**config.mk**
```make
export PLATFORM = asap7
export DESIGN_NAME = spi_slave
export DESIGN_NICKNAME = d
export VERILOG_FILES = /design/src/rtl/spi_slave.sv
export SDC_FILE = /design/constraint.sdc
export NUM_CORES = 1
export LEC_CHECK = 0
export ABC_AREA = 1
export BUFFER_PORTS_ARGS = -buffer_cell BUFx2_ASAP7_75t_R
export CAP_MARGIN = 25
export CORE_UTILIZATION = 45
export CORNER = TC
export CTS_CLUSTER_SIZE = 40
export DETAILED_ROUTE_END_ITERATION = 16
export PLACE_DENSITY = 0.67
export SLEW_MARGIN = 20
export SYNTH_ARGS = -nofsm -noshare
export SYNTH_HDL_FRONTEND = slang
export SYNTH_SLANG_ARGS = --single-unit
```
**constraint.sdc**
```tcl
# times in ps, capacitances in fF
create_clock -name i_clk -period 305 [get_ports i_clk]
set_input_delay 76.25 -clock i_clk [delete_from_list [all_inputs] [get_ports i_clk]]
set_output_delay 76.25 -clock i_clk [all_outputs]
set_load 0.5 [all_outputs]
```
**src/rtl/spi_slave.sv**
```systemverilog
// spi_slave: SPI target clocked entirely by i_clk. The external SCLK, MOSI and
// SS pins are oversampled, and the CPU reaches the block through a 4-register
// byte bus (STATUS, DATA_OUT, DATA_IN, CTRL).
// Optional feature: define SPI_SLAVE_RX_FIFO_EN to put an RX_FIFO_DEPTH-entry
// receive FIFO behind DATA_IN. The default build uses a single holding register.
module spi_slave #(
    parameter int CLK_FREQ      = 48_000_000,
    parameter int RX_FIFO_DEPTH = 4
) (
    input  logic       i_clk,
    input  logic       i_rst,
    input  logic       i_SCLK,
    input  logic       i_MOSI,
    output logic       o_MISO,
    output logic       o_MISO_oe,
    input  logic       i_SS,
    input  logic       i_en,
    input  logic       i_wr,
    input  logic [3:0] i_addr,
    input  logic [7:0] i_data,
    output logic [7:0] o_data,
    output logic       o_int
);

    localparam logic [3:0] A_STATUS = 4'd0;
    localparam logic [3:0] A_DOUT   = 4'd1;
    localparam logic [3:0] A_DIN    = 4'd2;
    localparam logic [3:0] A_CTRL   = 4'd3;

    // Reject parameter values the block is not built for. SCLK must stay at or
    // below CLK_FREQ/8, so anything slower than 8 Hz cannot be meaningful.
    if (CLK_FREQ < 8 || RX_FIFO_DEPTH < 2 || RX_FIFO_DEPTH > 8 ||
        (RX_FIFO_DEPTH & (RX_FIFO_DEPTH - 1)) != 0) begin : g_param_chk
        $error("spi_slave: unsupported CLK_FREQ or RX_FIFO_DEPTH");
    end

    typedef enum logic [0:0] {IDLE, SEL} state_t;

    state_t     state;
    logic [2:0] sclk_q;
    logic [1:0] mosi_q;
    logic [2:0] ss_q;
    logic [3:0] ctrl;
    logic [7:0] data_out;
    logic [2:0] bit_cnt;
    logic [6:0] rx_sr;
    logic [7:0] tx_sr;
    logic       tx_empty;
    logic       rx_ovr;

    logic       cpha, cpol, en, ie;
    logic       sclk_edge, lead_edge, trail_edge, sample_edge, shift_edge;
    logic       ss_act, ss_fall, enter, stay;
    logic       byte_done, accept, ovr_set;
    logic [7:0] rx_byte;
    logic       rd_stb, wr_stb, rd_din, wr_dout;
    logic       rx_avail;
    logic [7:0] din_head;
    logic [3:0] rx_cnt4;
    logic [7:0] status;

    assign cpha = ctrl[0];
    assign cpol = ctrl[1];
    assign en   = ctrl[2];
    assign ie   = ctrl[3];

    // Edges come from the 2nd/3rd SCLK stages; MOSI's 2nd stage lines up with them.
    assign sclk_edge   = sclk_q[1] ^ sclk_q[2];
    assign lead_edge   = sclk_edge & (sclk_q[2] == cpol);
    assign trail_edge  = sclk_edge & (sclk_q[2] != cpol);
    assign sample_edge = cpha ? trail_edge : lead_edge;
    assign shift_edge  = cpha ? lead_edge  : trail_edge;

    assign ss_act  = ~ss_q[1];
    assign ss_fall = ss_q[2] & ~ss_q[1];
    assign enter   = (state == IDLE) & ss_fall & en;
    assign stay    = ss_act & en;

    assign rx_byte   = {rx_sr, mosi_q[1]};
    assign byte_done = (state == SEL) & stay & sample_edge & (bit_cnt == 3'd7);
    assign ovr_set   = byte_done & ~accept;

    assign rd_stb  = i_en & ~i_wr;
    assign wr_stb  = i_en & i_wr;
    assign rd_din  = rd_stb & (i_addr == A_DIN);
    assign wr_dout = wr_stb & (i_addr == A_DOUT);

    assign status = {rx_cnt4, tx_empty, rx_ovr, rx_avail, ss_act & en};

    // Pin synchronisers. SS resets to "asserted" so that a select held low
    // through reset cannot start a transfer until it is released and reasserted.
    always_ff @(posedge i_clk or posedge i_rst) begin
        if (i_rst) begin
            sclk_q <= '0;
            mosi_q <= '0;
            ss_q   <= '0;
        end else begin
            sclk_q <= {sclk_q[1:0], i_SCLK};
            mosi_q <= {mosi_q[0], i_MOSI};
            ss_q   <= {ss_q[1:0], i_SS};
        end
    end

    // Transfer FSM: shift registers, bit counter and MISO drive.
    // tx_sr always holds the bits still to be driven, MSB first; in CPHA=0 the
    // MSB goes out on entry, so tx_sr starts pre-shifted.
    always_ff @(posedge i_clk or posedge i_rst) begin
        if (i_rst) begin
            state     <= IDLE;
            bit_cnt   <= '0;
            rx_sr     <= '0;
            tx_sr     <= '0;
            o_MISO    <= 1'b0;
            o_MISO_oe <= 1'b0;
        end else begin
            case (state)
                IDLE: begin
                    o_MISO_oe <= 1'b0;
                    if (enter) begin
                        state     <= SEL;
                        o_MISO_oe <= 1'b1;
                        bit_cnt   <= '0;
                        if (cpha) begin
                            tx_sr <= data_out;
                        end else begin
                            tx_sr  <= {data_out[6:0], 1'b0};
                            o_MISO <= data_out[7];
                        end
                    end
                end
                SEL: begin
                    if (!stay) begin
                        state     <= IDLE;
                        o_MISO_oe <= 1'b0;
                        bit_cnt   <= '0;
                    end else if (sample_edge) begin
                        rx_sr   <= rx_byte[6:0];
                        bit_cnt <= bit_cnt + 3'd1;
                        if (bit_cnt == 3'd7)
                            tx_sr <= data_out;
                    end else if (shift_edge) begin
                        o_MISO <= tx_sr[7];
                        tx_sr  <= {tx_sr[6:0], 1'b0};
                    end
                end
                default: state <= IDLE;
            endcase
        end
    end

    // CPU-written registers and the tx_empty / rx_ovr flags.
    // A DATA_OUT write wins over a same-cycle tx load, leaving tx_empty at 0.
    always_ff @(posedge i_clk or posedge i_rst) begin
        if (i_rst) begin
            ctrl     <= '0;
            data_out <= '0;
            tx_empty <= 1'b1;
            rx_ovr   <= 1'b0;
        end else begin
            if (wr_stb && i_addr == A_CTRL)
                ctrl <= i_data[3:0];
            if (wr_dout)
                data_out <= i_data;
            if (wr_dout)
                tx_empty <= 1'b0;
            else if (enter || byte_done)
                tx_empty <= 1'b1;
            if (ovr_set)
                rx_ovr <= 1'b1;
            else if (wr_stb && i_addr == A_STATUS && i_data[2])
                rx_ovr <= 1'b0;
        end
    end

`ifdef SPI_SLAVE_RX_FIFO_EN
    localparam int PW = $clog2(RX_FIFO_DEPTH);
    localparam int CW = PW + 1;

    logic [7:0]    fifo_mem [RX_FIFO_DEPTH];
    logic [PW-1:0] wr_ptr, rd_ptr;
    logic [CW-1:0] rx_count;
    logic          fifo_full, pop;

    assign fifo_full = (rx_count == CW'(RX_FIFO_DEPTH));
    assign pop       = rd_din & (rx_count != '0);
    // A pop in the same cycle frees the slot, so a full FIFO can still accept.
    assign accept    = byte_done & (~fifo_full | pop);
    assign rx_avail  = (rx_count != '0);
    assign din_head  = rx_avail ? fifo_mem[rd_ptr] : 8'h00;
    assign rx_cnt4   = 4'(rx_count);

    // FIFO pointers and occupancy.
    always_ff @(posedge i_clk or posedge i_rst) begin
        if (i_rst) begin
            wr_ptr   <= '0;
            rd_ptr   <= '0;
            rx_count <= '0;
        end else begin
            if (accept)
                wr_ptr <= wr_ptr + 1'b1;
            if (pop)
                rd_ptr <= rd_ptr + 1'b1;
            case ({accept, pop})
                2'b10:   rx_count <= rx_count + 1'b1;
                2'b01:   rx_count <= rx_count - 1'b1;
                default: rx_count <= rx_count;
            endcase
        end
    end

    // FIFO storage; contents are qualified by rx_count, so no reset needed.
    always_ff @(posedge i_clk) begin
        if (accept)
            fifo_mem[wr_ptr] <= rx_byte;
    end
`else
    logic [7:0] data_in;
    logic       rx_full;

    // A read in the same cycle as completion frees the register for the new byte.
    assign accept   = byte_done & (~rx_full | rd_din);
    assign rx_avail = rx_full;
    assign din_head = data_in;
    assign rx_cnt4  = 4'd0;

    // Single DATA_IN holding register.
    always_ff @(posedge i_clk or posedge i_rst) begin
        if (i_rst) begin
            data_in <= '0;
            rx_full <= 1'b0;
        end else begin
            if (accept) begin
                data_in <= rx_byte;
                rx_full <= 1'b1;
            end else if (rd_din) begin
                rx_full <= 1'b0;
            end
        end
    end
`endif

    // Registered read data and the completion interrupt.
    always_ff @(posedge i_clk or posedge i_rst) begin
        if (i_rst) begin
            o_data <= '0;
            o_int  <= 1'b0;
        end else begin
            o_int <= accept & ie;
            if (rd_stb) begin
                case (i_addr)
                    A_STATUS: o_data <= status;
                    A_DOUT:   o_data <= data_out;
                    A_DIN:    o_data <= din_head;
                    A_CTRL:   o_data <= {4'd0, ctrl};
                    default:  o_data <= 8'h00;
                endcase
            end
        end
    end

endmodule

```
==> results of run 1 <==
area by class of cell:
type,count,area (µm²)
flip-flops and latches,61,23.1
tie cells,61,2.67
clock inverters,2,0.160
well taps,76,2.22
inverters,69,3.08
fillers,599,49.2
clock buffers,14,1.39
repair buffers,40,3.25
multi-input cells,202,21.8
stage by stage:
step | cells | power [mW] | setup slack [ps] | hold slack, ps | instance area (µm²)
detailed placement | 509 | 0.462 | 15.5 | 47.2 | 56.1
finish | 525 | 0.618 | 20.3 | 7.88 | 57.7
global placement | 509 | 0.459 | 20.1 | 47.3 | 56.1
CTS | 525 | 0.622 | 20.1 | 5.19 | 57.7
floorplan | 406 | 0.430 | 18.6 | 46.6 | 52.1
global route | 525 | 0.644 | 9.20 | 0.774 | 57.7
worst max-delay path, delay by kind of cell, from the launching register on:
kind	cells	cell delay, ps
XOR/XNOR	1	42
flip-flops	1	86
AND/OR/NAND/NOR	3	70
AO/OA/AOI/OAI	2	31
buffers and inverters	1	32
layer usage:
metal / track usage / wire [µm] / up-vias
M7: 0 / 0 / -
M2: 0.172 / 332 / 1771
M6: 0 / 0 / 0
M5: 0.0273 / 18 / 0
M1: - / - / 1234
M4: 0.0233 / 73 / 19
M3: 0.142 / 417 / 137
cell families after synthesis:
logic type	after synthesis	synth area share
other	1	0.000884
buffers and inverters	82	0.0910
xor gates and xnor gates	4	0.0133
AOI/OAI and AO/OA	107	0.239
and+or+nand+nor	91	0.188
DFF	61	0.467
worst min-delay path by stage:
| stage | start | end | slack, ps | cells past startpoint |
|---|---|---|---|---|
| after floorplan | mosi_q[0] | mosi_q[1] | 47 | 1 |
| after global placement | ss_q[0] | ss_q[1] | 47 | 1 |
| after detailed placement | mosi_q[0] | mosi_q[1] | 47 | 1 |
| after CTS | i_SS | ss_q[0] | 5 | 1 |
| after global routing | i_SS | ss_q[0] | 0.8 | 1 |
| final | i_SS | ss_q[0] | 8 | 1 |
cell usage in the layout, fill, tap and decap left out, types with 8 or more instances in the layout:
master / count
OAI21x1: 34
AOI21x1: 20
BUFx3: 8
INVx1: 65
AND3x1: 10
NAND2x1: 33
BUFx2: 40
AO22x1: 8
NOR2x1: 25
TIEHIx1: 61
OA21x2: 18
AO21x1: 22
NAND3x1: 10
DFFASRHQNx1: 61
state kept, by name, summed over array words and instances, names as in the netlist, 2 cells and up:
register,flops
ss_q,3
sclk_q,3
ctrl,4
bit_cnt,3
data_in,8
tx_sr,8
o_data,8
mosi_q,2
rx_sr,7
data_out,8
power groups by stage:
stage                     Sequential [mW]  Clock, mW  Combinational [mW]
after floorplan                     0.257          0               0.173
final                               0.256      0.164               0.198
after CTS                           0.257      0.166               0.200
after global routing                0.259      0.174               0.211
after global placement              0.262          0               0.197
after detailed placement            0.263          0               0.199
cell usage after synthesis:
cell / count
INVx1: 66
DFFASRHQNx1: 61
OAI21x1: 34
NAND2x1: 33
NOR2x1: 25
AO21x1: 22
AOI21x1: 20
OA21x2: 18
AND3x1: 10
NAND3x1: 10
AO22x1: 8
BUFx2: 5
AND2x2: 4
AOI22x1: 4
NAND2x2: 4
BUFx4f: 3
INVx2: 3
BUFx3: 2
BUFx6f: 2
NOR2x2: 2
XOR2x2: 2
AND2x4: 1
AND4x1: 1
BUFx12f: 1
NOR3x2: 1
OAI22x1: 1
TIEHIx1: 1
XNOR2x1: 1
XNOR2x2: 1
==> results.yml, run 1 <==
pwr:
  leakagePower_nw: 37.2
  p_comb_frac: 0.321
  internal_power_mw: 0.382
  ir_drop_mv: 4.58
  p_sw_mw: 0.237
  swShare: 0.382
  pwr-share-seq: 0.414
  power_density_nw_per_um2: 10700
  pwr-share-clk: 0.265
timing:
  finalClockSkew_ps: 6.09
  hold_viol: 0
  fin_crit_ps: 285
  finalCritPeriodShare: 0.934
  final-setup-viol-count: 0
  slew_violations: 0
  worst_pin_slew_ps: 136
  fin_setup_tns_ps: 0
  grt_setup_unrepaired: "no"
  timing.fmax_ghz: 3.51
  slew-limit-headroom: 0.574
cts:
  cts_root_buffer: "BUFx2"
  clkSlewWorstSetupHoldPaths_ps: 33
  clk_latency_ps: 63
  cts_buffers: 9
  holdBufCountCts: 0
  cts_tree: "built"
  htree_levels: 3
  clkSinkCount: 61
  post-cts-setup-buffer-count: 0
  post_cts_resize_count: 0
  cts_buffer_depth: 2
worst_setup_path:
  r2r-start: "ctrl[1]"
  crit_slowest_cell: "DFFASRHQNx1"
  reg2reg_to: "data_in[4]"
  cp-end-kind: "register"
  crit_start: "ctrl[1]"
  worstRegToRegCells: 7
  worst-setup-path-type: "reg2reg"
  crit_path_end: "data_in[4]"
  critical_path_arrival_ps: 329
  rrSetupSlack_ps: 20
  max_stage_delay_ps: 86
  critPathMaxFanout: 8
  startpoint_type: "register"
  worst-endpoint-required_ps: 349
  path_cells: "XOR2x2 -> AOI21x1 -> NOR2x2 -> NAND3x1 -> BUFx6f -> OAI21x1 -> NAND2x1"
synthesis:
  syn-cell-area_um2: 49.5
  yosys_register_bits: 61
  syn-instance-count: 346
  synth_area_leaders: "DFFASRHQNx1, OAI21x1, INVx1"
  synth_top_area_frac: 0.467
  ys_seq_area_frac: 0.467
  ys_warn_count: 1
  synth_top_cell_by_area: "DFFASRHQNx1"
  avgSynthCellArea_um2: 0.143
  synth_cell_type_count: 29
die:
  coreArea_um2: 107
  rows: 38
  die_area_um2: 156
  die_w_um: 12.5
  pin_count: 30
  dieHeight_um: 12.5
  floorplan.initialDensity: 0.463
placed_design:
  hpwl_um: 624
  place_congestion: 0.513
  portBuffers: 29
grt:
  grt_pass1_vias: 2993
  track_usage: 0.0740
  grt_max_degree: 62
  grt-ovfl-total: 0
  grt_first_pass_wirelength_um: 1440
layout:
  insertedDiodeCount: 0
  utilization: 0.540
  drive_gt1_frac: 0.207
  syn_to_final_growth_pct: 16.6
  final_nets: 463
drt:
  wirelength_um: 842
  wl_per_cell_um: 1.60
  via_count: 3161
  drtAntennaViolNets: 0
  drc: 0
  drt_iter0_markers: 76
  viasPerCell: 6.02
  dr.pass1.iters: 2
outcome:
  outcome: "completed"
min_path:
  hold_path.class: "in2reg"
run:
  max_cap_viol_count: 0
(Power assumes the default switching activity.)
==> inputs of run 2 (changes only) <==
==> constraint.sdc (replaced) <==
# times in ps, capacitances in fF
create_clock -name i_clk -period 305 [get_ports i_clk]
set_input_delay 30.5 -clock i_clk [delete_from_list [all_inputs] [get_ports i_clk]]
set_output_delay 30.5 -clock i_clk [all_outputs]
set_load 0.5 [all_outputs]
==> results.yml, run 2 (same netlist as run 1, synthesis figures left out) <==
outcome:
  outcome: "completed"
cts:
  clkSinkCount: 61
  clkSlewWorstSetupHoldPaths_ps: 31
  cts_buffer_depth: 2
  post-cts-setup-buffer-count: 0
  htree_levels: 3
  cts_buffers: 9
  cts_tree: "built"
  clk_latency_ps: 63
  cts_root_buffer: "BUFx2"
drt:
  wirelength_um: 855
  drtAntennaViolNets: 0
  dr.pass1.iters: 3
  via_count: 3283
  drt_iter0_markers: 54
  viasPerCell: 5.93
  wl_per_cell_um: 1.54
  drc: 0
grt:
  grt-ovfl-total: 0
  track_usage: 0.0733
  grt_max_degree: 38
  grt_first_pass_wirelength_um: 1440
  grt_pass1_vias: 3170
timing:
  fin_setup_tns_ps: 0
  slew_violations: 0
  finalClockSkew_ps: 5.55
  fin_crit_ps: 281
  hold_viol: 0
  finalCritPeriodShare: 0.920
  hold_slack_ps: 5.10
  timing.fmax_ghz: 3.56
  grt_setup_unrepaired: "no"
  worst_pin_slew_ps: 117
  final-setup-viol-count: 0
  slew-limit-headroom: 0.634
die:
  floorplan.initialDensity: 0.463
  dieHeight_um: 12.5
  die_area_um2: 156
  rows: 38
  die_w_um: 12.5
  coreArea_um2: 107
  pin_count: 30
placed_design:
  hpwl_um: 648
  place_congestion: 0.518
  portBuffers: 29
layout:
  drive_gt1_frac: 0.255
  syn_to_final_growth_pct: 21.0
  final_cell_mix: "BUFx2, INVx1, DFFASRHQNx1, TIEHIx1, OAI21x1"
  final_common_cell: "BUFx2"
  final_nets: 492
  insertedDiodeCount: 0
min_path:
  hold_path.class: "in2async"
worst_setup_path:
  rrSetupSlack_ps: 24
  critical_path_arrival_ps: 324
  startpoint_type: "register"
  worst-endpoint-required_ps: 348
  critPathMaxFanout: 16
  crit_start: "sclk_q[2]"
  worst-setup-path-type: "reg2reg"
  cp-end-kind: "register"
  r2r-start: "sclk_q[2]"
pwr:
  power_density_nw_per_um2: 10500
  leakagePower_nw: 39.4
  ir_drop_mv: 4.93
run:
  max_cap_viol_count: 0
## run 2: where the power goes
part           switching [mW]  internal, mW  total [mW]
Clock                  0.0858        0.0843       0.170
Sequential             0.0328         0.223       0.256
Combinational           0.118        0.0864       0.205
Total                   0.237         0.394       0.631
## run 2: cell type report
| type | count | area (µm²) |
|---|---|---|
| multi-input cells | 202 | 21.8 |
| flip-flops and latches | 61 | 23.1 |
| clock buffers | 14 | 1.49 |
| fillers | 590 | 47.1 |
| repair buffers | 69 | 5.34 |
| well taps | 76 | 2.22 |
| clock inverters | 2 | 0.146 |
| tie cells | 61 | 2.67 |
| inverters | 69 | 3.08 |
## run 2: worst paths after layout
check | depth (start not counted) | to
setup / recovery | 7 | tx_sr[4]
hold / removal | 3 | bit_cnt[1]
setup reg to reg | 7 | tx_sr[4]
hold reg to reg | 1 | sclk_q[1]
max in group asynchronous | 4 | data_out[4]
min in group i_clk | 3 | rx_ovr
## run 2: per-layer routing
metal | global-route usage | vias to the layer above | wire length [µm]
M7 | 0 | - | 0
M6 | 0 | 0 | 0
M5 | 0.0290 | 0 | 24
M4 | 0.0220 | 20 | 65
M3 | 0.144 | 120 | 424
M2 | 0.166 | 1851 | 340
M1 | - | 1292 | -
## run 2: per-stage QoR
step	instances	utilization	setup slack, ps	area (µm²)	total power, mW
after detailed placement	511	0.526	25.9	56.3	0.461
after floorplan	406	-	18.6	52.1	0.431
after global routing	554	0.560	15.4	59.9	0.655
final	554	0.560	24.3	59.9	0.631
after CTS	551	0.558	25.2	59.6	0.634
after global placement	511	0.526	31.6	56.3	0.459
## run 2: repair_timing
action                     4_1_cts  5_1_grt
setup endpoints to repair        0        0
hold buffers                    24        3
gates resized for setup          0        0
hold endpoints to repair        38        4
## run 2: worst max-delay path, cell delays in order, from the launching register on
cell	delay (ps)
DFFASRHQNx1	83
XOR2x2	55
AOI21x1	19
NOR2x2	22
AO21x1	24
BUFx6f	30
NAND2x1	16
OAI21x1	10
==> inputs of run 3 (changes only) <==
--- a/config.mk
+++ b/config.mk
@@ -6,13 +6,13 @@
 export NUM_CORES = 1
 export LEC_CHECK = 0
 export ABC_AREA = 1
-export BUFFER_PORTS_ARGS = -buffer_cell BUFx2_ASAP7_75t_R
+export ABC_CLOCK_PERIOD_IN_PS = 260
 export CAP_MARGIN = 25
 export CORE_UTILIZATION = 45
 export CORNER = TC
 export CTS_CLUSTER_SIZE = 40
 export DETAILED_ROUTE_END_ITERATION = 16
-export PLACE_DENSITY = 0.67
+export DONT_BUFFER_PORTS = 1
 export SLEW_MARGIN = 20
 export SYNTH_ARGS = -nofsm -noshare
 export SYNTH_HDL_FRONTEND = slang
==> constraint.sdc (replaced) <==
# times in ps, capacitances in fF
create_clock -name i_clk -period 260 [get_ports i_clk]
set_input_delay 26 -clock i_clk [delete_from_list [all_inputs] [get_ports i_clk]]
set_output_delay 26 -clock i_clk [all_outputs]
set_load 0.5 [all_outputs]
==> results.yml, run 3 (same netlist as run 1, synthesis figures left out) <==
outcome:
  outcome: "finished, violations left"
  violations: "setup timing"
worst_setup_path:
  rrSetupSlack_ps: -10
  worstRegToRegCells: 8
  worst-endpoint-required_ps: 304
  cp-end-kind: "register"
  critical_path_arrival_ps: 313
  r2r-start: "sclk_q[2]"
  startpoint_type: "register"
  reg2reg_to: "tx_sr[6]"
  worst-setup-path-type: "reg2reg"
  critPathMaxFanout: 8
grt:
  grt_first_pass_wirelength_um: 1540
  grt_pass1_vias: 3203
  grt-ovfl-total: 0
  track_usage: 0.0810
  grt_max_degree: 31
timing:
  hold_viol: 0
  final-setup-viol-count: 25
  grt_setup_unrepaired: "yes"
  slew_violations: 0
  fin_setup_tns_ps: -154
  timing.fmax_ghz: 3.71
  setup_ws_ps: -9.51
  slew-limit-headroom: 0.743
  finalCritPeriodShare: 1.04
  fin_crit_ps: 270
  finalClockSkew_ps: 6.26
  worst_pin_slew_ps: 82.4
die:
  die_area_um2: 156
  dieHeight_um: 12.5
  die_w_um: 12.5
  pin_count: 30
  rows: 38
  floorplan.initialDensity: 0.463
  coreArea_um2: 107
pwr:
  swShare: 0.376
  power_density_nw_per_um2: 12300
  internal_power_mw: 0.469
  p_comb_frac: 0.361
  p_sw_mw: 0.283
  ir_drop_mv: 7.44
  leakagePower_nw: 41.0
  pwr-share-clk: 0.241
  pwr-share-seq: 0.398
drt:
  wl_m2_um: 404
  drt_iter0_markers: 107
  drtAntennaViolNets: 0
  wl_per_cell_um: 1.67
  dr.pass1.iters: 2
  wirelength_um: 941
  viasPerCell: 6.03
  wl_m4_um: 67
  drc: 0
  dr_wl_m3_um: 448
  via_count: 3399
layout:
  final_nets: 502
  insertedDiodeCount: 0
  final_cell_mix: "BUFx2, INVx1, DFFASRHQNx1, TIEHIx1"
  final_common_cell: "BUFx2"
  final_area_um2: 61.2
  layout.cells.non_filler: 564
  utilization: 0.572
  final.fill_count: 611
  syn_to_final_growth_pct: 23.7
  drive_gt1_frac: 0.273
cts:
  clk_latency_ps: 64
  cts_tree: "built"
  cts_buffers: 9
  cts_buffer_depth: 2
  clkSlewWorstSetupHoldPaths_ps: 32
  cts_root_buffer: "BUFx2"
  clkSinkCount: 61
  htree_levels: 3
run:
  max_cap_viol_count: 0
placed_design:
  dp_cells: 490
  dpl_cell_area_um2: 55.0
  portBuffers: 0
  place_congestion: 0.511
  hpwl_um: 640
min_path:
  hold_path_depth: 3
  hold_path.class: "in2reg"
  hold_end: "rx_ovr"
  min-delay-start: "i_wr"
[run 3: cell type report]
class / count / area [µm²] / area share
repair buffers: 77 / 6.47 / 0.106
multi-input cells: 204 / 22.2 / 0.363
flip-flops and latches: 61 / 23.1 / 0.378
tie cells: 61 / 2.67 / 0.0436
clock buffers: 16 / 1.43 / 0.0233
well taps: 76 / 2.22 / 0.0362
inverters: 69 / 3.08 / 0.0503
[run 3: stage by stage]
stage               worst slack, ps  power, mW  hold WS [ps]
finish                        -9.51      0.752          6.29
global placement              -13.1      0.541          15.7
CTS                           -9.90      0.753         0.866
global route                  -18.7      0.784         0.301
detailed placement            -17.7      0.544          15.7
floorplan                     -23.7      0.506          15.6
[run 3: repair_timing]
action,4_1_cts,5_1_grt
cloned,3,0
setup buffers,2,1
resized for setup,6,0
pin swaps,7,2
endpoints found under the setup margin,27,27
endpoints found under the hold margin,33,1
hold buffers,51,1
[run 3: power groups by stage]
stage          Combinational (mW)  Sequential, mW  Clock (mW)
6_report                    0.272           0.300       0.181
2_1_floorplan               0.204           0.302           0
5_1_grt                     0.287           0.303       0.194
3_5_place_dp                0.236           0.307           0
4_1_cts                     0.268           0.300       0.184
3_3_place_gp                0.234           0.307           0
[run 3: worst max-delay path, stage by stage (launching register included)]
cell         delay (ps)
DFFASRHQNx1          67
BUFx3                27
XOR2x2               39
AOI21x1              17
NOR2x2               21
AO21x2               29
BUFx6f               25
NAND2x1              13
OAI21x1               9
[run 3: routing by layer]
layer	vias up	part of all wire	global-route usage
M7	-	0	0
M4	20	0.071	0.0277
M3	120	0.48	0.153
M5	0	0.021	0.0276
M6	0	0	0
M2	1945	0.43	0.191
M1	1314	-	-
[run 3: worst max-delay path by stage]
stage                          from  endpoint  slack [ps]  cells after the start
after CTS                 sclk_q[2]  tx_sr[4]         -10                      8
after global routing      sclk_q[2]  tx_sr[3]         -19                      8
after detailed placement  sclk_q[2]  tx_sr[7]         -18                      8
after floorplan           sclk_q[2]  tx_sr[0]         -24                      8
final                     sclk_q[2]  tx_sr[6]         -10                      8
after global placement    sclk_q[2]  tx_sr[7]         -13                      8
